This run uses the IHP SG13G2 PDK with a modified .lib file. The gates' delay, capacitance and power values were changed, so the results differ from those of the original IHP SG13G2. The other PDK files (.lef, .gds, wire RC) are unchanged.

==> config.mk <==
export PLATFORM = ihp-sg13g2
export DESIGN_NAME = control_sequencer
export DESIGN_NICKNAME = d
export VERILOG_FILES = /design/src/rtl/control_sequencer.sv
export SDC_FILE = /design/constraint.sdc
export NUM_CORES = 1
export LEC_CHECK = 0
export ABC_AREA = 1
export BUFFER_PORTS_ARGS = -buffer_cell sg13g2_buf_4
export CAP_MARGIN = 20
export CORE_AREA = 20 20 83 86
export CTS_CLUSTER_SIZE = 4
export DETAILED_ROUTE_END_ITERATION = 10
export DIE_AREA = 0 0 103 106
export GPL_ROUTABILITY_DRIVEN = 0
export GPL_TIMING_DRIVEN = 0
export LIB_FILES = /design/modified/sg13g2_stdcell_typ_1p20V_25C.lib
export PLACE_DENSITY = 0.57
export SLEW_MARGIN = 40
export SYNTH_ARGS = -nofsm -noshare
export SYNTH_HDL_FRONTEND = slang
export SYNTH_SLANG_ARGS = --single-unit
==> constraint.sdc <==
create_clock -name clk -period 0.9 [get_ports clk]
set_clock_uncertainty 0.05 [all_clocks]
set_input_delay 0.09 -clock clk [delete_from_list [all_inputs] [get_ports clk]]
set_output_delay 0.09 -clock clk [all_outputs]
set_load 0.01 [all_outputs]
==> src/rtl/control_sequencer.sv <==
// SAP-1 controller-sequencer: T1..T6 one-hot ring plus control-word decode of the current T-state and opcode.
// Optional build macro SEQ_EARLY_RETIRE_EN: return to T1 right after an instruction's last non-idle T-state.
module control_sequencer (
    input  logic       clk,
    input  logic       nclr,
    input  logic [3:0] I_sequencer,
    input  logic       run,
    output logic       Cp,
    output logic       Ep,
    output logic       nLm,
    output logic       nCE,
    output logic       nLi,
    output logic       nEi,
    output logic       nLa,
    output logic       Ea,
    output logic       Su,
    output logic       Eu,
    output logic       nLb,
    output logic       nLo,
    output logic       halt,
    output logic [5:0] T
);

    localparam logic [5:0] T1 = 6'b000001;
    localparam logic [5:0] T2 = 6'b000010;
    localparam logic [5:0] T3 = 6'b000100;
    localparam logic [5:0] T4 = 6'b001000;
    localparam logic [5:0] T5 = 6'b010000;
    localparam logic [5:0] T6 = 6'b100000;

    localparam logic [3:0] OP_LDA = 4'b0000;
    localparam logic [3:0] OP_ADD = 4'b0001;
    localparam logic [3:0] OP_SUB = 4'b0010;
    localparam logic [3:0] OP_OUT = 4'b1110;
    localparam logic [3:0] OP_HLT = 4'b1111;

    logic [5:0] t_reg;
    logic [5:0] t_next;
    logic       halt_reg;
    logic       halt_next;

    logic is_lda;
    logic is_add;
    logic is_sub;
    logic is_out;
    logic is_hlt;
    logic t_legal;
    logic retire;

    assign is_lda = (I_sequencer == OP_LDA);
    assign is_add = (I_sequencer == OP_ADD);
    assign is_sub = (I_sequencer == OP_SUB);
    assign is_out = (I_sequencer == OP_OUT);
    assign is_hlt = (I_sequencer == OP_HLT);

    // Exactly one bit set; anything else is an upset and restarts the ring at T1.
    assign t_legal = (t_reg != 6'd0) && ((t_reg & (t_reg - 6'd1)) == 6'd0);

`ifdef SEQ_EARLY_RETIRE_EN
    logic is_nop;
    assign is_nop = !(is_lda || is_add || is_sub || is_out || is_hlt);
    assign retire = t_reg[5]
                  | (t_reg[4] & is_lda)
                  | (t_reg[3] & is_out)
                  | (t_reg[2] & is_nop);
`else
    assign retire = t_reg[5];
`endif

    always_comb begin
        t_next    = t_reg;
        halt_next = halt_reg;
        if (halt_reg) begin
            t_next = 6'd0;
        end else if (!t_legal) begin
            t_next = T1;
        end else if (run) begin
            if (t_reg[3] && is_hlt) begin
                halt_next = 1'b1;
                t_next    = 6'd0;
            end else if (retire) begin
                t_next = T1;
            end else begin
                t_next = {t_reg[4:0], 1'b0};
            end
        end
    end

    always_ff @(posedge clk or negedge nclr) begin
        if (!nclr) begin
            t_reg    <= T1;
            halt_reg <= 1'b0;
        end else begin
            t_reg    <= t_next;
            halt_reg <= halt_next;
        end
    end

    assign T    = t_reg;
    assign halt = halt_reg;

    // Strobes are purely combinational; nclr low forces them inactive irrespective of T.
    always_comb begin
        Cp  = 1'b0;
        Ep  = 1'b0;
        nLm = 1'b1;
        nCE = 1'b1;
        nLi = 1'b1;
        nEi = 1'b1;
        nLa = 1'b1;
        Ea  = 1'b0;
        Su  = 1'b0;
        Eu  = 1'b0;
        nLb = 1'b1;
        nLo = 1'b1;
        if (nclr && !halt_reg) begin
            case (t_reg)
                T1: begin
                    Ep  = 1'b1;
                    nLm = 1'b0;
                end
                T2: begin
                    Cp = 1'b1;
                end
                T3: begin
                    nCE = 1'b0;
                    nLi = 1'b0;
                end
                T4: begin
                    if (is_lda || is_add || is_sub) begin
                        nEi = 1'b0;
                        nLm = 1'b0;
                    end else if (is_out) begin
                        Ea  = 1'b1;
                        nLo = 1'b0;
                    end
                end
                T5: begin
                    if (is_lda) begin
                        nCE = 1'b0;
                        nLa = 1'b0;
                    end else if (is_add || is_sub) begin
                        nCE = 1'b0;
                        nLb = 1'b0;
                        Su  = is_sub;
                    end
                end
                T6: begin
                    if (is_add || is_sub) begin
                        Eu  = 1'b1;
                        nLa = 1'b0;
                        Su  = is_sub;
                    end
                end
                default: begin
                end
            endcase
        end
    end

endmodule
==> ihp-sg13g2_excerpts/config.mk <==
# Excerpt of ihp-sg13g2/config.mk
# The design's config.mk overrides what is set with ?=.
export DONT_USE_CELLS += \
sg13g2_lgcp_1 \
sg13g2_sighold \
sg13g2_slgcp_1 \
sg13g2_dfrbp_2
export MIN_ROUTING_LAYER    ?= Metal2
export MAX_ROUTING_LAYER    ?= Metal5
==> ihp-sg13g2_excerpts/tech.lef <==
# Excerpt of ihp-sg13g2/lef/sg13g2_tech.lef
LAYER Metal2
  TYPE ROUTING ;
  DIRECTION VERTICAL ;
  PITCH 0.48 ;
  WIDTH 0.20 ;
END Metal2
LAYER Metal3
  TYPE ROUTING ;
  DIRECTION HORIZONTAL ;
  PITCH 0.42 ;
  WIDTH 0.20 ;
END Metal3
LAYER Metal4
  TYPE ROUTING ;
  DIRECTION VERTICAL ;
  PITCH 0.48 ;
  WIDTH 0.20 ;
END Metal4
LAYER Metal5
  TYPE ROUTING ;
  DIRECTION HORIZONTAL ;
  PITCH 0.42 ;
  WIDTH 0.20 ;
END Metal5
# Excerpt of ihp-sg13g2/lef/sg13g2_stdcell.lef
SITE CoreSite
  CLASS CORE ;
  SIZE 0.48 BY 3.78 ;
END CoreSite
==> ihp-sg13g2_excerpts/setRC.tcl <==
# Excerpt of ihp-sg13g2/setRC.tcl
# Resistance in kohm and capacitance in pF, per um of wire. Final timing uses extracted values instead.
set_layer_rc -layer Metal2 -resistance 2.53519E-03 -capacitance 1.69121E-04
set_layer_rc -layer Metal3 -resistance 1.54329E-03 -capacitance 1.82832E-04
set_layer_rc -layer Metal4 -resistance 6.31424E-04 -capacitance 1.66454E-04
set_layer_rc -layer Metal5 -resistance 6.84051E-04 -capacitance 8.57431E-05
set_wire_rc -signal -resistance 2.07259E-03 -capacitance 1.73072E-04
set_wire_rc -clock -resistance 2.48603E-03 -capacitance 1.44812E-04
==> ihp-sg13g2_excerpts/modified/cells.lib <==
/* modified .lib: these are not the original PDK's values */
/* Excerpt of the modified library that the flow read. It holds, for a selection of cell families,
   the type with the most total area after synthesis (run 1). Some cells of the worst setup path
   after synthesis (run 1) are included. Some of that path's arcs have their delay table, with only
   the index points near the path's slews and loads. Further tables are examples, with their first
   few index points only. Other cells, attributes and tables are omitted. */
/* /design/modified/sg13g2_stdcell_typ_1p20V_25C.lib (modified) */
library (sg13g2_stdcell_typ_1p20V_25C) {
  delay_model : table_lookup;
  capacitive_load_unit (1,pf);
  leakage_power_unit : "1pW";
  time_unit : "1ns";
  voltage_unit : "1V";
  nom_voltage : 1.2;
  power_lut_template (POWER_7x7ds1) {
    variable_1 : input_transition_time;
    variable_2 : total_output_net_capacitance;
  }
  lu_table_template (TIMING_DELAY_7x7ds1) {
    variable_1 : input_net_transition;
    variable_2 : total_output_net_capacitance;
  }
  power_lut_template (passive_POWER_7x1ds1) {
    variable_1 : input_transition_time;
  }
  cell (sg13g2_a21oi_1) {
    area : 9.072;
    cell_leakage_power : 306.798;
    pin (Y) {
      direction : "output";
      function : "!((A1*A2)+B1)";
      internal_power () {
        related_pin : "B1";
        rise_power (POWER_7x7ds1) {
          index_1 ("0.0186, 0.0966");
          index_2 ("0.001, 0.0234");
          values ( \
            "0.0020284, 0.00243311", \
            "0.00197463, 0.00220801" \
          );
        }
      }
    }
    pin (A1) {
      direction : "input";
      capacitance : 0.00280295;
    }
    pin (A2) {
      direction : "input";
      capacitance : 0.00283603;
    }
    pin (B1) {
      direction : "input";
      capacitance : 0.00267681;
    }
  }
  cell (sg13g2_a21oi_2) {
    area : 14.5152;
    pin (Y) {
      direction : "output";
      function : "!((A1*A2)+B1)";
      timing () {
        related_pin : "A2";
        timing_sense : negative_unate;
        timing_type : combinational;
        cell_rise (TIMING_DELAY_7x7ds1) {
          index_1 ("0.0186, 0.0966");
          index_2 ("0.001, 0.0468");
          values ( \
            "0.0285574, 0.104005", \
            "0.0439872, 0.122559" \
          );
        }
      }
    }
    pin (A1) {
      direction : "input";
      capacitance : 0.00540613;
    }
    pin (A2) {
      direction : "input";
      capacitance : 0.00565466;
    }
    pin (B1) {
      direction : "input";
      capacitance : 0.0052453;
    }
  }
  cell (sg13g2_and3_1) {
    area : 12.7008;
    cell_leakage_power : 297.724;
    pin (X) {
      direction : "output";
      function : "(A*B*C)";
      timing () {
        related_pin : "A";
        timing_sense : positive_unate;
        timing_type : combinational;
        cell_rise (TIMING_DELAY_7x7ds1) {
          index_1 ("0.0186, 0.0966");
          index_2 ("0.001, 0.0234, 0.039");
          values ( \
            "0.0530412, 0.0976497, 0.123588", \
            "0.071803, 0.116713, 0.142821" \
          );
        }
      }
    }
    pin (A) {
      direction : "input";
      capacitance : 0.00202858;
    }
    pin (B) {
      direction : "input";
      capacitance : 0.00201153;
    }
    pin (C) {
      direction : "input";
      capacitance : 0.00201798;
    }
  }
  cell (sg13g2_buf_8) {
    area : 23.5872;
    cell_leakage_power : 1219.13;
    pin (X) {
      direction : "output";
      function : "A";
      timing () {
        related_pin : "A";
        timing_sense : positive_unate;
        timing_type : combinational;
        cell_rise (TIMING_DELAY_7x7ds1) {
          index_1 ("0.0186, 0.0966");
          index_2 ("0.001, 0.1872");
          values ( \
            "0.0541943, 0.12485", \
            "0.0908681, 0.162664" \
          );
        }
      }
    }
    pin (A) {
      direction : "input";
      capacitance : 0.00882275;
    }
  }
  cell (sg13g2_dfrbpq_1) {
    area : 48.9888;
    cell_leakage_power : 1005.72;
    pin (Q) {
      direction : "output";
      function : "IQ";
      timing () {
        related_pin : "CLK";
        timing_sense : non_unate;
        timing_type : rising_edge;
        cell_fall (TIMING_DELAY_7x7ds1) {
          index_1 ("0.0186, 0.0966");
          index_2 ("0.001, 0.0234, 0.039");
          values ( \
            "0.123428, 0.167294, 0.194985", \
            "0.153515, 0.197482, 0.225282" \
          );
        }
      }
    }
    pin (CLK) {
      direction : "input";
      capacitance : 0.00249271;
      internal_power () {
        rise_power (passive_POWER_7x1ds1) {
          index_1 ("0.0186, 0.0966, 0.174");
          values ( \
            "0.00983165, 0.00948784, 0.00951134" \
          );
        }
      }
    }
    pin (D) {
      direction : "input";
      capacitance : 0.00127766;
    }
    pin (RESET_B) {
      direction : "input";
      capacitance : 0.00457799;
    }
    ff (IQ,IQN) {
      clear : "RESET_B'";
      clocked_on : "CLK";
      next_state : "D";
    }
  }
  cell (sg13g2_inv_1) {
    area : 5.4432;
    cell_leakage_power : 108.996;
    pin (Y) {
      direction : "output";
      function : "!(A)";
    }
    pin (A) {
      direction : "input";
      capacitance : 0.00246601;
    }
  }
  cell (sg13g2_inv_2) {
    area : 7.2576;
    pin (Y) {
      direction : "output";
      function : "!(A)";
      timing () {
        related_pin : "A";
        timing_sense : negative_unate;
        timing_type : combinational;
        cell_rise (TIMING_DELAY_7x7ds1) {
          index_1 ("0.0186, 0.0966");
          index_2 ("0.001, 0.0468");
          values ( \
            "0.0101926, 0.0480522", \
            "0.0191882, 0.0722281" \
          );
        }
      }
    }
    pin (A) {
      direction : "input";
      capacitance : 0.0048804;
    }
  }
  cell (sg13g2_nand2_2) {
    area : 10.8864;
    pin (Y) {
      direction : "output";
      function : "!(A*B)";
      timing () {
        related_pin : "A";
        timing_sense : negative_unate;
        timing_type : combinational;
        cell_fall (TIMING_DELAY_7x7ds1) {
          index_1 ("0.0186, 0.0966");
          index_2 ("0.001, 0.0468, 0.078");
          values ( \
            "0.0210968, 0.0976501, 0.148189", \
            "0.0369848, 0.129113, 0.180265" \
          );
        }
      }
    }
    pin (A) {
      direction : "input";
      capacitance : 0.00430555;
    }
    pin (B) {
      direction : "input";
      capacitance : 0.00439911;
    }
  }
  cell (sg13g2_nand3_1) {
    area : 9.072;
    cell_leakage_power : 238.015;
    pin (Y) {
      direction : "output";
      function : "!(A*B*C)";
      timing () {
        related_pin : "A";
        timing_sense : negative_unate;
        timing_type : combinational;
        cell_fall (TIMING_DELAY_7x7ds1) {
          index_1 ("0.0186, 0.0966");
          index_2 ("0.001, 0.0234");
          values ( \
            "0.0333865, 0.136985", \
            "0.0527597, 0.164982" \
          );
        }
      }
      internal_power () {
        related_pin : "C";
        rise_power (POWER_7x7ds1) {
          index_1 ("0.0186, 0.0966");
          index_2 ("0.001, 0.0234, 0.039");
          values ( \
            "0.00149016, 0.00149771, 0.00147261", \
            "0.00135564, 0.00143011, 0.00142643" \
          );
        }
      }
    }
    pin (A) {
      direction : "input";
      capacitance : 0.00221742;
    }
    pin (B) {
      direction : "input";
      capacitance : 0.00231731;
    }
    pin (C) {
      direction : "input";
      capacitance : 0.00229396;
    }
  }
  cell (sg13g2_nor2_1) {
    area : 7.2576;
    cell_leakage_power : 131.019;
    pin (Y) {
      direction : "output";
      function : "!(A+B)";
    }
    pin (A) {
      direction : "input";
      capacitance : 0.0031319;
    }
    pin (B) {
      direction : "input";
      capacitance : 0.00300663;
    }
  }
  cell (sg13g2_nor2_2) {
    area : 10.8864;
    pin (Y) {
      direction : "output";
      function : "!(A+B)";
      timing () {
        related_pin : "B";
        timing_sense : negative_unate;
        timing_type : combinational;
        cell_rise (TIMING_DELAY_7x7ds1) {
          index_1 ("0.0186, 0.0966");
          index_2 ("0.001, 0.0234");
          values ( \
            "0.021432, 0.0685289", \
            "0.0355936, 0.091937" \
          );
        }
      }
    }
    pin (A) {
      direction : "input";
      capacitance : 0.00597742;
    }
    pin (B) {
      direction : "input";
      capacitance : 0.00577245;
    }
  }
  cell (sg13g2_o21ai_1) {
    area : 9.072;
    cell_leakage_power : 200.091;
    pin (Y) {
      direction : "output";
      function : "!((A1+A2)*B1)";
      timing () {
        related_pin : "A1";
        timing_sense : negative_unate;
        timing_type : combinational;
        cell_rise (TIMING_DELAY_7x7ds1) {
          index_1 ("0.0186, 0.0966, 0.174");
          index_2 ("0.001, 0.0234, 0.039");
          values ( \
            "0.0594889, 0.199028, 0.294576", \
            "0.08486, 0.227868, 0.323668", \
            "0.101357, 0.252551, 0.348701" \
          );
        }
      }
    }
    pin (A1) {
      direction : "input";
      capacitance : 0.00380985;
    }
    pin (A2) {
      direction : "input";
      capacitance : 0.00377488;
    }
    pin (B1) {
      direction : "input";
      capacitance : 0.00362688;
    }
  }
}
# results with the modified .lib
# Cells and area after synthesis (run 1), for the excerpt's cell types
[synth_cells_by_type]
columns = ["lib_cell", "count", "area_um2"]
rows = [
  ["dfrbpq_1", 7, 342.9],
  ["a21oi_1", 15, 136.1],
  ["nand3_1", 14, 127.0],
  ["inv_1", 16, 87.1],
  ["nor2_1", 10, 72.6],
  ["o21ai_1", 3, 27.2],
  ["buf_8", 1, 23.6],
  ["nand2_2", 2, 21.8],
  ["nor2_2", 2, 21.8],
  ["a21oi_2", 1, 14.5],
  ["inv_2", 2, 14.5],
  ["and3_1", 1, 12.7],
  ["other types (9)", 30, 261.3],
  ["all cells", 104, 1163.0],
]

# Cell delays on the worst setup path before layout (run 1)
# OpenSTA, ideal clock, no wires.
[synth_launch]
path_type = "register to output"
launch_clock_arrival_ns = 0.0000
[synth_arcs]
columns = ["lib_cell", "arc", "edge_in_out", "in_slew_ns", "fanout", "output_load_pF", "arc_delay_ns"]
rows = [
  ["dfrbpq_1", "CLK -> Q", "rise -> fall", 0.0000, 7, 0.0324, 0.1761],
  ["inv_2", "A -> Y", "fall -> rise", 0.0844, 1, 0.0044, 0.0215],
  ["nand2_2", "A -> Y", "rise -> fall", 0.0166, 2, 0.0084, 0.0330],
  ["nor2_2", "B -> Y", "fall -> rise", 0.0308, 2, 0.0045, 0.0312],
  ["nand3_1", "A -> Y", "rise -> fall", 0.0295, 1, 0.0056, 0.0575],
  ["a21oi_2", "A2 -> Y", "fall -> rise", 0.0547, 8, 0.0270, 0.0793],
  ["buf_8", "A -> X", "rise -> rise", 0.0770, 10, 0.0233, 0.0902],
  ["nand3_1", "A -> Y", "rise -> fall", 0.0269, 1, 0.0100, 0.0774],
]
[synth_path_end]
arrival_ns = 0.5662
t_required_ns = 0.7600
slack_ns = 0.1938

# results with the modified .lib
==> PnR_summary.wiki, run 1 <==
{| class="wikitable"
! Metric !! Value
|-
| Detailed-placement wirelength estimate || 2420 um
|-
| Final setup violation count || 8
|-
| Overall die height || 106 um
|-
| Multiplexer share of the synthesized area || 0%
|-
| Worst path slowest cell || dfrbpq_2
|-
| Setup repair after global routing missed its margin || true
|-
| Number of max-fanout violations in the final report || 0
|-
| Top cells by area, synth || dfrbpq_1 29%, a21oi_1 12%, nand3_1 11%, nand2_1 11%, inv_1 7.5%
|-
| Syn Nets || 111
|-
| Slew Viols, Final || 0
|-
| Distinct cells, synth || 21
|-
| Number of H-tree levels || 1
|-
| Largest stage delay, worst path || 170 ps
|-
| Chain of cells forming the critical path || inv_2 -> nand2_2 -> nor2_2 -> nand3_1 -> a21oi_2 -> buf_2 -> buf_8 -> nand3_1 -> buf_4
|-
| Reg2Reg Setup Slack || 10 ps
|-
| Length of routed wiring on Metal2 || 1730 um
|-
| Mapped Area || 1160 um2
|-
| Syn Inst Count || 104
|-
| Largest register FFs || 6
|-
| P&R area growth vs syn || 47.1%
|-
| Fraction of final layout cells sized beyond drive strength 1 || 39.2%
|-
| Post-Layout Cell Count || 143
|-
| Clock transition at the registers of the reported paths || 40 ps
|-
| Period minus WS final || 961 ps
|-
| Outcome || complete, but fails checks
|-
| Clk sink count || 7
|-
| Crit Path Max Fanout || 4
|-
| Number of gates on the worst path with buffers counted || 9
|-
| Final routed wirelength across all metal layers || 2990 um
|-
| Number of optimization iterations in the first detailed-route pass || 4
|-
| Total clock buffers created by CTS || 3
|-
| CTS tree || built
|-
| Cell area power density || 1000 nW/um2
|-
| Final worst setup slack || -60.8 ps
|-
| Number of buffer cells added on primary ports || 25
|-
| Top routing layer used || Metal4
|-
| Dominant delay contributor by cell family on the critical path || buffers and inverters
|-
| Critical path capture point type || output pin
|-
| Most common cell after layout, fill and taps aside || buf_4
|-
| Die ar. || 10,900 um2
|-
| Origin of the critical flop-to-flop path || T[1]$_DFFE_PN0P_
|-
| Number of violations reported at the end of detailed-routing iteration 0 || 48
|-
| Worst IR drop on VDD || 0.0138 V
|-
| Metal4 wire len || 24 um
|-
| Count of vias placed by the detailed router || 749
|-
| Count of placed standard cells including taps || 130
|-
| Timing-limited maximum frequency || 1040 MHz
|-
| Highest-count cells in the layout ignoring fill and taps || 23 x buf_4, 16 x inv_1, 15 x nand2_1, 14 x nand3_1, 14 x a21oi_1
|-
| Hold_ws || 79.3 ps
|-
| Slew Limit Headroom || 94.1%
|-
| Area fraction of the dominant cell type after synthesis || 29.5%
|-
| Ports || 26
|-
| Startpoint types || flip-flop
|-
| Type of the setup path with the least slack || reg2out
|-
| Area fraction in and, or, nand and nor cells after synthesis || 43.5%
|-
| Number of remaining DRC errors || 0
|-
| Share of the synthesized area in compound gates (AO/OA/AOI/OAI) || 15.3%
|-
| Filler instances || 240
|-
| HP Class || in2async
|-
| Leakage power || 197 nW
|-
| Data required time of the worst path || 760 ps
|-
| Via count of the first global-routing pass || 811
|-
| Combinational family with the most area after synthesis || simple AND/OR/NAND/NOR gates
|-
| Placed cell area || 1530 um2
|-
| Clock latency on the worst-skew pair || 140 ps
|-
| Share of the clock period used by the worst path || 107%
|-
| Post-CTS Hold Buffers || 0
|-
| Area inside the core boundary || 3770 um2
|-
| Number of nets in the final layout || 151
|-
| Routed wirelength normalized by instance count || 20.9 um
|-
| Placement Rows || 16
|-
| Tot Pwr || 1.71 mW
|-
| Antenna-violating nets left || 0
|-
| Largest net degree at the start of global routing || 9
|-
| GRT Residual Overflow || 0
|-
| Number of antenna violations at the first check in global routing || 0
|-
| Tap cells || 0
|-
| Antenna Cells || 0
|-
| Share of the core filled with cells || 45.3%
|-
| Average cell area after synthesis || 11.2 um2
|-
| Cell taking the most area after synthesis || dfrbpq_1
|-
| Global-route wire length before repair || 4800 um
|-
| Buf/Inv on CP || 4
|-
| Cell area after layout || 1710 um2
|-
| Effective utilization at floorplan || 30.8%
|-
| Capture instance of the worst register-to-register path || T[3]$_DFFE_PN0P_
|-
| Metal3 wire length || 1230 um
|-
| Global router's overall resource usage || 3.87%
|-
| Crit path arrival time || 820 ps
|-
| Longest Clk Path Bufs || 2
|-
| Slew at the pin with the worst max-slew slack || 148 ps
|-
| Number of max-cap violations || 0
|-
| Final hold violations || 0
|-
| Count of warnings emitted by yosys || 1
|-
| Via density per instance || 5.24
|-
| Register bit total from synthesis || 7
|-
| XOR/XNOR Fraction of Synth Area || 0%
|-
| Root buffer cell || buf_2
|-
| Most common cell on crit path || nand3_1
|-
| Fraction of the yosys area taken by sequential cells || 29.5%
|-
| R2r worst-path depth || 11
|-
| Width of the chip || 103 um
|-
| Failing checks || negative setup slack
|}
## what timing repair did
item / 4_1_cts / 5_1_grt
setup buffers: 9 / 5
pin swaps: 3 / 0
gates resized for setup: 14 / 7
endpoints found under the setup margin: 17 / 16
## synthesized netlist by cell type
cell type / number
dfrbpq_1: 7
nand4_1: 1
and3_1: 1
nand3b_1: 1
nor2_1: 10
o21ai_1: 3
inv_4: 1
nand3_1: 14
nor2_2: 2
and2_1: 1
buf_8: 1
a21oi_1: 15
nand2b_2: 2
nand2b_1: 2
nor4_1: 1
nor3_1: 4
inv_2: 2
inv_1: 16
nand2_1: 17
nand2_2: 2
a21oi_2: 1
## logic make-up after synthesis
family / after synthesis
simple gates: 58
flops: 7
buf+inv: 20
compound gates: 19
## metrics by stage
step,setup TNS (ps),setup WS [ps]
3_3_place_gp,0,24.2
4_1_cts,-546,-85.3
5_1_grt,-1170,-125
6_report,-251,-60.8
3_5_place_dp,-376,-120
2_1_floorplan,0,194
## worst max-delay path by stage
| stage | end | from | slack (ps) |
|---|---|---|---|
| final | nLi | T[1]$_DFFE_PN0P_ | -60 |
| after global routing | Ep | T[1]$_DFFE_PN0P_ | -120 |
| after CTS | nLi | T[1]$_DFFE_PN0P_ | -90 |
| after detailed placement | nLi | T[1]$_DFFE_PN0P_ | -120 |
| after global placement | nLi | T[1]$_DFFE_PN0P_ | 20 |
| after floorplan | nLi | T[1]$_DFFE_PN0P_ | 190 |
## where the power goes
group | total (mW) | switching (mW) | internal (mW)
combinational | 1.01 | 0.497 | 0.516
clock | 0.139 | 0.0649 | 0.0737
sequential | 0.562 | 0.0705 | 0.491
total | 1.71 | 0.633 | 1.08
## area by class of cell
cell class,instances,area [um2],share of cell area (%)
inverters,19,112,6.57
flip-flops and latches,7,354,20.7
repair buffers,36,501,29.3
clock buffers,4,36.3,2.12
multi-input cells,77,708,41.4
## layer usage
metal	GRT usage, %	up-vias
Metal5	0	-
Metal4	0	0
Metal3	5.86	6
Metal2	10.3	321
Metal1	-	422
Note: power is estimated with default switching activity, not from simulation.
==> inputs of run 2 (changes only) <==
--- a/config.mk
+++ b/config.mk
@@ -8,6 +8,8 @@
 export ABC_AREA = 1
 export BUFFER_PORTS_ARGS = -buffer_cell sg13g2_buf_4
 export CAP_MARGIN = 20
+export CELL_PAD_IN_SITES_DETAIL_PLACEMENT = 0
+export CELL_PAD_IN_SITES_GLOBAL_PLACEMENT = 1
 export CORE_AREA = 20 20 83 86
 export CTS_CLUSTER_SIZE = 4
 export DETAILED_ROUTE_END_ITERATION = 10
@@ -15,7 +17,7 @@
 export GPL_ROUTABILITY_DRIVEN = 0
 export GPL_TIMING_DRIVEN = 0
 export LIB_FILES = /design/modified/sg13g2_stdcell_typ_1p20V_25C.lib
-export PLACE_DENSITY = 0.57
+export PLACE_DENSITY = 0.74
 export SLEW_MARGIN = 40
 export SYNTH_ARGS = -nofsm -noshare
 export SYNTH_HDL_FRONTEND = slang
# results with the modified .lib
==> PnR_summary.wiki, run 2 (synthesis gave the netlist of run 1 again) <==
{| class="wikitable"
! Metric !! Value
|-
| Crit Path Max Fanout || 5 (+1)
|-
| Antenna-violating nets left || 0 (unchanged)
|-
| R2r worst-path depth || 11 (unchanged)
|-
| Period minus WS final || 977 ps (+16.0 ps)
|-
| Number of antenna violations at the first check in global routing || 0 (unchanged)
|-
| Worst IR drop on VDD || 0.0109 V (-21%)
|-
| Slew Viols, Final || 0 (unchanged)
|-
| GRT Residual Overflow || 0 (unchanged)
|-
| Most common cell on crit path || nand3_1
|-
| Number of nets in the final layout || 152 (+0.66%)
|-
| Type of the setup path with the least slack || reg2out
|-
| P&R area growth vs syn || 47.6%
|-
| HP Class || in2async
|-
| Leakage power || 194 nW (-1.3%)
|-
| Most common cell after layout, fill and taps aside || buf_4
|-
| Metal2 track demand over resource || 9.89% (-0.41 points)
|-
| Metal4 track demand over resource || 0% (unchanged)
|-
| Final routed wirelength across all metal layers || 2890 um (-3.3%)
|-
| Dominant delay contributor by cell family on the critical path || simple AND/OR/NAND/NOR gates
|-
| Number of optimization iterations in the first detailed-route pass || 3 (-1)
|-
| Fin Setup TNS || -419 ps (-168 ps)
|-
| First element of the critical path || T[1]$_DFFE_PN0P_
|-
| Via density per instance || 5.39 (+2.9%)
|-
| Proportion of power drawn by flip-flops and latches || 33.3% (+0.5 points)
|-
| Failing checks || negative setup slack
|-
| Area inside the core boundary || 3770 um2 (unchanged)
|-
| Buf/Inv on CP || 3 (-1)
|-
| Clock latency on the worst-skew pair || 140 ps (about the same)
|-
| Reg2Reg Setup Slack || -20 ps (-30 ps)
|-
| Pre-CTS setup slack || -98.3 ps (+22.1 ps)
|-
| Data required time of the worst path || 760 ps (about the same)
|-
| Total clock buffers created by CTS || 3 (unchanged)
|-
| Chain of cells forming the critical path || inv_2 -> nand2_2 -> nor2_2 -> nand3_1 -> a21oi_2 -> buf_8 -> nand3_1 -> nor2_1 -> buf_4
|-
| Tap cells || 0 (unchanged)
|-
| Number of buffer cells added on primary ports || 25 (unchanged)
|-
| Effective utilization at floorplan || 30.8% (unchanged)
|-
| Number of violations reported at the end of detailed-routing iteration 0 || 39 (-19%)
|-
| Number of remaining DRC errors || 0 (unchanged)
|-
| Switching portion of total power || 37.5% (+0.60 points)
|-
| Cell area power density || 982 nW/um2 (-2.0%)
|-
| Detailed-placement wirelength estimate || 2250 um (-7.0%)
|-
| Root buffer cell || buf_2
|-
| Crit path arrival time || 840 ps (+20 ps)
|-
| Fraction of final layout cells sized beyond drive strength 1 || 37.5% (-1.7 points)
|-
| Overall die height || 106 um (unchanged)
|-
| Global router's overall resource usage || 3.87% (unchanged)
|-
| GRT Max-Usage Layer || Metal2
|-
| Clk sink count || 7 (unchanged)
|-
| Die ar. || 10,900 um2 (unchanged)
|-
| Number of max-fanout violations in the final report || 0 (unchanged)
|-
| Post-CTS Hold Buffers || 0 (unchanged)
|-
| Internal power component || 1.05 mW (-2.6%)
|-
| Comb power frac || 58.3% (-0.8 points)
|-
| End of the critical path || Ep
|-
| Final setup violation count || 12 (+4)
|-
| Largest net degree at the start of global routing || 9 (unchanged)
|-
| Global-route wire length before repair || 4770 um (-0.60%)
|-
| Origin of the critical flop-to-flop path || T[1]$_DFFE_PN0P_
|-
| Metal3 Usage GRT || 6.16% (+0.30 points)
|-
| Number of H-tree levels || 1 (unchanged)
|-
| Largest register FFs || 6 (unchanged)
|-
| Outcome || complete, but fails checks
|-
| Startpoint types || flip-flop
|-
| Worst path slowest cell || dfrbpq_2
|-
| Slew Limit Headroom || 91.9% (-2.2 points)
|-
| Timing-limited maximum frequency || 1020 MHz (-1.6%)
|-
| Slew at the pin with the worst max-slew slack || 203 ps (+54.9 ps)
|-
| Clock Power Share || 8.4% (+0.3 points)
|-
| Capture instance of the worst register-to-register path || T[1]$_DFFE_PN0P_
|-
| Longest Clk Path Bufs || 2 (unchanged)
|-
| Switching component of the power || 632 uW (about the same)
|-
| Width of the chip || 103 um (unchanged)
|-
| Highest-count cells in the layout ignoring fill and taps || 23 x buf_4, 16 x inv_1, 14 x nand2_1, 14 x nand3_1, 14 x a21oi_1
|-
| Largest stage delay, worst path || 170 ps (about the same)
|-
| Antenna Cells || 0 (unchanged)
|-
| Number of gates on the worst path with buffers counted || 9 (unchanged)
|-
| Clock transition at the registers of the reported paths || 40 ps (about the same)
|-
| Final hold violations || 0 (unchanged)
|-
| Number of max-cap violations || 0 (unchanged)
|-
| Setup repair after global routing missed its margin || true
|-
| Routed wirelength normalized by instance count || 20.0 um (-4.0%)
|-
| Count of vias placed by the detailed router || 776 (+3.6%)
|-
| Share of the clock period used by the worst path || 109% (+1.8 points)
|-
| Ports || 26 (unchanged)
|-
| Placement Rows || 16 (unchanged)
|-
| Critical path capture point type || output pin
|-
| Final worst setup slack || -76.9 ps (-16.0 ps)
|-
| Via count of the first global-routing pass || 774 (-4.6%)
|-
| CTS tree || built
|}
==> run 2: cell types whose count changed in the layout (fill, tap and decap cells not counted) <==
cell / before / now
nand2_1: 15 / 14
dfrbpq_2: 6 / 5
buf_1: 5 / 8
nand2_2: 4 / 5
dfrbpq_1: 1 / 2
buf_2: 8 / 6
==> run 2: worst register-to-register path, stage delays in order, from the launching register on <==
cell and delay (ps):
dfrbpq_2 170, inv_2 20, nand2_2 40, nor2_2 30, nand3_1 60, a21oi_2 80
buf_8 90, nand3_1 70, buf_1 80, buf_2 60, buf_1 60, a21oi_1 30
==> run 2: routing by layer <==
layer   part of all wire (%)  wire (um)  vias to the layer above
Metal5                     0          0                        -
Metal4                  0.59         17                        0
Metal3                    45       1300                        8
Metal2                    54       1570                      344
Metal1                     -          -                      424
==> run 2: power groups by stage <==
stage / combinational [mW] / clock, mW / sequential, mW
after global placement: 0.725 / 0 / 0.567
after CTS: 1.10 / 0.143 / 0.566
final: 0.983 / 0.141 / 0.561
after floorplan: 0.439 / 0 / 0.551
after detailed placement: 0.737 / 0 / 0.565
after global routing: 1.11 / 0.154 / 0.571
==> run 2: worst min path at each step <==
stage                              start                to  slack [ps]  cells past startpoint
after floorplan                     nclr  T[0]$_DFFE_PN1P_         120                      0
after global placement    halt$_DFF_PN0_    halt$_DFF_PN0_         190                      2
after detailed placement  halt$_DFF_PN0_    halt$_DFF_PN0_         190                      2
after CTS                            run    halt$_DFF_PN0_          70                      4
after global routing                nclr  T[2]$_DFFE_PN0P_          70                      1
final                               nclr  T[2]$_DFFE_PN0P_          80                      1
==> run 2: through the flow <==
step	cells	total power [mW]	utilization (%)	hold WS [ps]	cell area, um2
finish	144	1.68	45.5	75.1	1720
global route	144	1.84	45.5	70.2	1720
CTS	143	1.81	45.8	72.4	1730
detailed placement	130	1.30	40.6	195	1530
global placement	129	1.29	40.4	193	1530
floorplan	104	0.990	-	118	1160
==> run 2: cell type report <==
| cell class | instances | area (um2) |
|---|---|---|
| flip-flops and latches | 7 | 352 |
| fillers | 249 | 2060 |
| plain buffers | 1 | 23.6 |
| multi-input cells | 77 | 711 |
| clock buffers | 4 | 36.3 |
| inverters | 19 | 112 |
| repair buffers | 36 | 481 |
==> run 2: timing repair <==
| action | 4_1_cts | 5_1_grt |
|---|---|---|
| pin swaps | 6 | 4 |
| setup buffers | 9 | 4 |
| setup endpoints to repair | 17 | 18 |
| resized for setup | 15 | 5 |
==> inputs of run 3 (changes only) <==
--- a/config.mk
+++ b/config.mk
@@ -10,14 +10,15 @@
 export CAP_MARGIN = 20
 export CELL_PAD_IN_SITES_DETAIL_PLACEMENT = 0
 export CELL_PAD_IN_SITES_GLOBAL_PLACEMENT = 1
-export CORE_AREA = 20 20 83 86
+export CORE_AREA = 20 20 84 87
 export CTS_CLUSTER_SIZE = 4
 export DETAILED_ROUTE_END_ITERATION = 10
-export DIE_AREA = 0 0 103 106
+export DIE_AREA = 0 0 104 107
 export GPL_ROUTABILITY_DRIVEN = 0
 export GPL_TIMING_DRIVEN = 0
 export LIB_FILES = /design/modified/sg13g2_stdcell_typ_1p20V_25C.lib
-export PLACE_DENSITY = 0.74
+export PLACE_DENSITY = 0.72
+export RECOVER_POWER = 100
 export SLEW_MARGIN = 40
 export SYNTH_ARGS = -nofsm -noshare
 export SYNTH_HDL_FRONTEND = slang
# results with the modified .lib
==> PnR_summary.wiki, run 3 (synthesis gave the netlist of run 1 again) <==
{| class="wikitable"
! Metric !! Value
|-
| Tap cells || 0 (unchanged)
|-
| Placement Rows || 17 (+1)
|-
| Startpoint types || flip-flop
|-
| GRT Residual Overflow || 0 (unchanged)
|-
| Fraction of final layout cells sized beyond drive strength 1 || 37.7% (+0.17 points)
|-
| Length of routed wiring on Metal2 || 1810 um (+16%)
|-
| Clock transition at the registers of the reported paths || 40 ps (about the same)
|-
| Critical path capture point type || output pin
|-
| Width of the chip || 104 um (+0.97%)
|-
| Final setup violation count || 8 (-4)
|-
| Number of antenna violations at the first check in global routing || 0 (unchanged)
|-
| Slew at the pin with the worst max-slew slack || 180 ps (-22.9 ps)
|-
| Die ar. || 11,100 um2 (+1.9%)
|-
| Share of the core filled with cells || 42.2% (-3.2 points)
|-
| Number of remaining DRC errors || 0 (unchanged)
|-
| Setup repair after global routing missed its margin || true
|-
| Total clock buffers created by CTS || 3 (unchanged)
|-
| Number of optimization iterations in the first detailed-route pass || 4 (+1)
|-
| Final worst setup slack || -65.1 ps (+11.8 ps)
|-
| Count of vias placed by the detailed router || 772 (-0.52%)
|-
| Number of violations reported at the end of detailed-routing iteration 0 || 51 (+31%)
|-
| Hold_ws || 76.9 ps (+1.78 ps)
|-
| Root buffer cell || buf_2
|-
| Number of buffer cells added on primary ports || 25 (unchanged)
|-
| Clk sink count || 7 (unchanged)
|-
| First element of the critical path || T[0]$_DFFE_PN1P_
|-
| Cell area power density || 927 nW/um2 (-5.5%)
|-
| Most common cell after layout, fill and taps aside || buf_4
|-
| Number of H-tree levels || 1 (unchanged)
|-
| Crit Path Max Fanout || 6 (+1)
|-
| Worst IR drop on VDD || 0.00543 V (-50%)
|-
| Detailed-placement wirelength estimate || 2350 um (+4.6%)
|-
| Data required time of the worst path || 760 ps (about the same)
|-
| CTS tree || built
|-
| Area inside the core boundary || 4100 um2 (+8.7%)
|-
| Origin of the critical flop-to-flop path || T[0]$_DFFE_PN1P_
|-
| Crit path arrival time || 830 ps (about the same)
|-
| Antenna Cells || 0 (unchanged)
|-
| Pre-CTS setup slack || -103 ps (-4.86 ps)
|-
| Failing checks || negative setup slack
|-
| Capture instance of the worst register-to-register path || T[1]$_DFFE_PN0P_
|-
| Metal4 wire len || 0 um (-100%)
|-
| Leakage power || 216 nW (+11%)
|-
| Global-route wire length before repair || 4870 um (+2.1%)
|-
| Ports || 26 (unchanged)
|-
| R2r worst-path depth || 11 (unchanged)
|-
| Via count of the first global-routing pass || 820 (+5.9%)
|-
| Routed wirelength normalized by instance count || 21.0 um (+4.9%)
|-
| Type of the setup path with the least slack || reg2out
|-
| Timing-limited maximum frequency || 1040 MHz (+1.2%)
|-
| Final routed wirelength across all metal layers || 3070 um (+6.3%)
|-
| Number of nets in the final layout || 154 (+1.3%)
|-
| Via density per instance || 5.29 (-1.9%)
|-
| Clock latency on the worst-skew pair || 140 ps (about the same)
|-
| Number of max-cap violations || 0 (unchanged)
|-
| Slew Viols, Final || 0 (unchanged)
|-
| Global router's overall resource usage || 3.92% (+0.043 points)
|-
| Slew Limit Headroom || 92.8% (+0.91 points)
|-
| P&R area growth vs syn || 49.0%
|-
| Longest Clk Path Bufs || 2 (unchanged)
|-
| Final hold violations || 0 (unchanged)
|-
| Post-CTS Hold Buffers || 0 (unchanged)
|-
| Outcome || complete, but fails checks
|-
| Overall die height || 107 um (+0.94%)
|-
| HP Class || in2reg
|-
| Number of max-fanout violations in the final report || 0 (unchanged)
|-
| Antenna-violating nets left || 0 (unchanged)
|-
| Metal3 wire length || 1250 um (-3.5%)
|-
| Reg2Reg Setup Slack || 60 ps (+80 ps)
|-
| End of the critical path || Ep
|-
| Largest register FFs || 6 (unchanged)
|-
| Tot Pwr || 1.61 mW (-4.6%)
|-
| Largest net degree at the start of global routing || 9 (unchanged)
|-
| Period minus WS final || 965 ps (-11.8 ps)
|-
| Share of the clock period used by the worst path || 107% (-1.3 points)
|-
| Effective utilization at floorplan || 28.4% (-2.5 points)
|-
| Filler instances || 283 (+14%)
|-
| Highest-count cells in the layout ignoring fill and taps || 21 x buf_4, 16 x inv_1, 15 x nand2_1, 15 x a21oi_1, 14 x nand3_1
|}
## run 3: routing by layer
layer	vias up	part of all wire [%]	track usage (%)
Metal5	-	0	0
Metal4	0	0	0
Metal1	428	-	-
Metal2	344	59	10.6
Metal3	0	41	5.78
## run 3: final cells by class
class | count | area [um2] | area share (%)
flip-flops and latches | 7 | 356 | 20.5
multi-input cells | 77 | 724 | 41.8
inverters | 19 | 112 | 6.49
clock buffers | 4 | 36.3 | 2.09
repair buffers | 39 | 504 | 29.1
## run 3: worst max-delay path, cell delays in order, from the launching register on
cell and delay (ps):
dfrbpq_2 160, inv_4 20, nor2_2 50, a21oi_1 40
inv_1 20, nand2_1 40, a21oi_2 60, buf_8 80
nand3_1 60, nor2_1 50, buf_4 90
## run 3: worst min path at each step
stage | from | end | slack (ps) | depth (start not counted)
floorplan | nclr | T[0]$_DFFE_PN1P_ | 120 | 0
global placement | halt$_DFF_PN0_ | halt$_DFF_PN0_ | 190 | 2
detailed placement | halt$_DFF_PN0_ | halt$_DFF_PN0_ | 200 | 2
CTS | nclr | T[3]$_DFFE_PN0P_ | 80 | 1
global route | run | halt$_DFF_PN0_ | 80 | 4
finish | run | halt$_DFF_PN0_ | 80 | 4
## run 3: through the flow
stage	instances	instance area [um2]	setup TNS, ps
5_1_grt	146	1730	-920
6_report	146	1730	-295
2_1_floorplan	104	1160	0
3_5_place_dp	130	1530	-325
4_1_cts	147	1740	-674
3_3_place_gp	129	1530	0
## run 3: repair_timing
action,CTS,global route
setup endpoints to repair,17,18
hold endpoints to repair,0,0
gates resized for setup,13,10
setup buffers,13,3
pin swaps,3,5
## run 3: power by group
| part | switching (mW) | internal, mW |
|---|---|---|
| Clock | 0.0644 | 0.0737 |
| Sequential | 0.0621 | 0.492 |
| Combinational | 0.487 | 0.427 |
| Total | 0.613 | 0.993 |
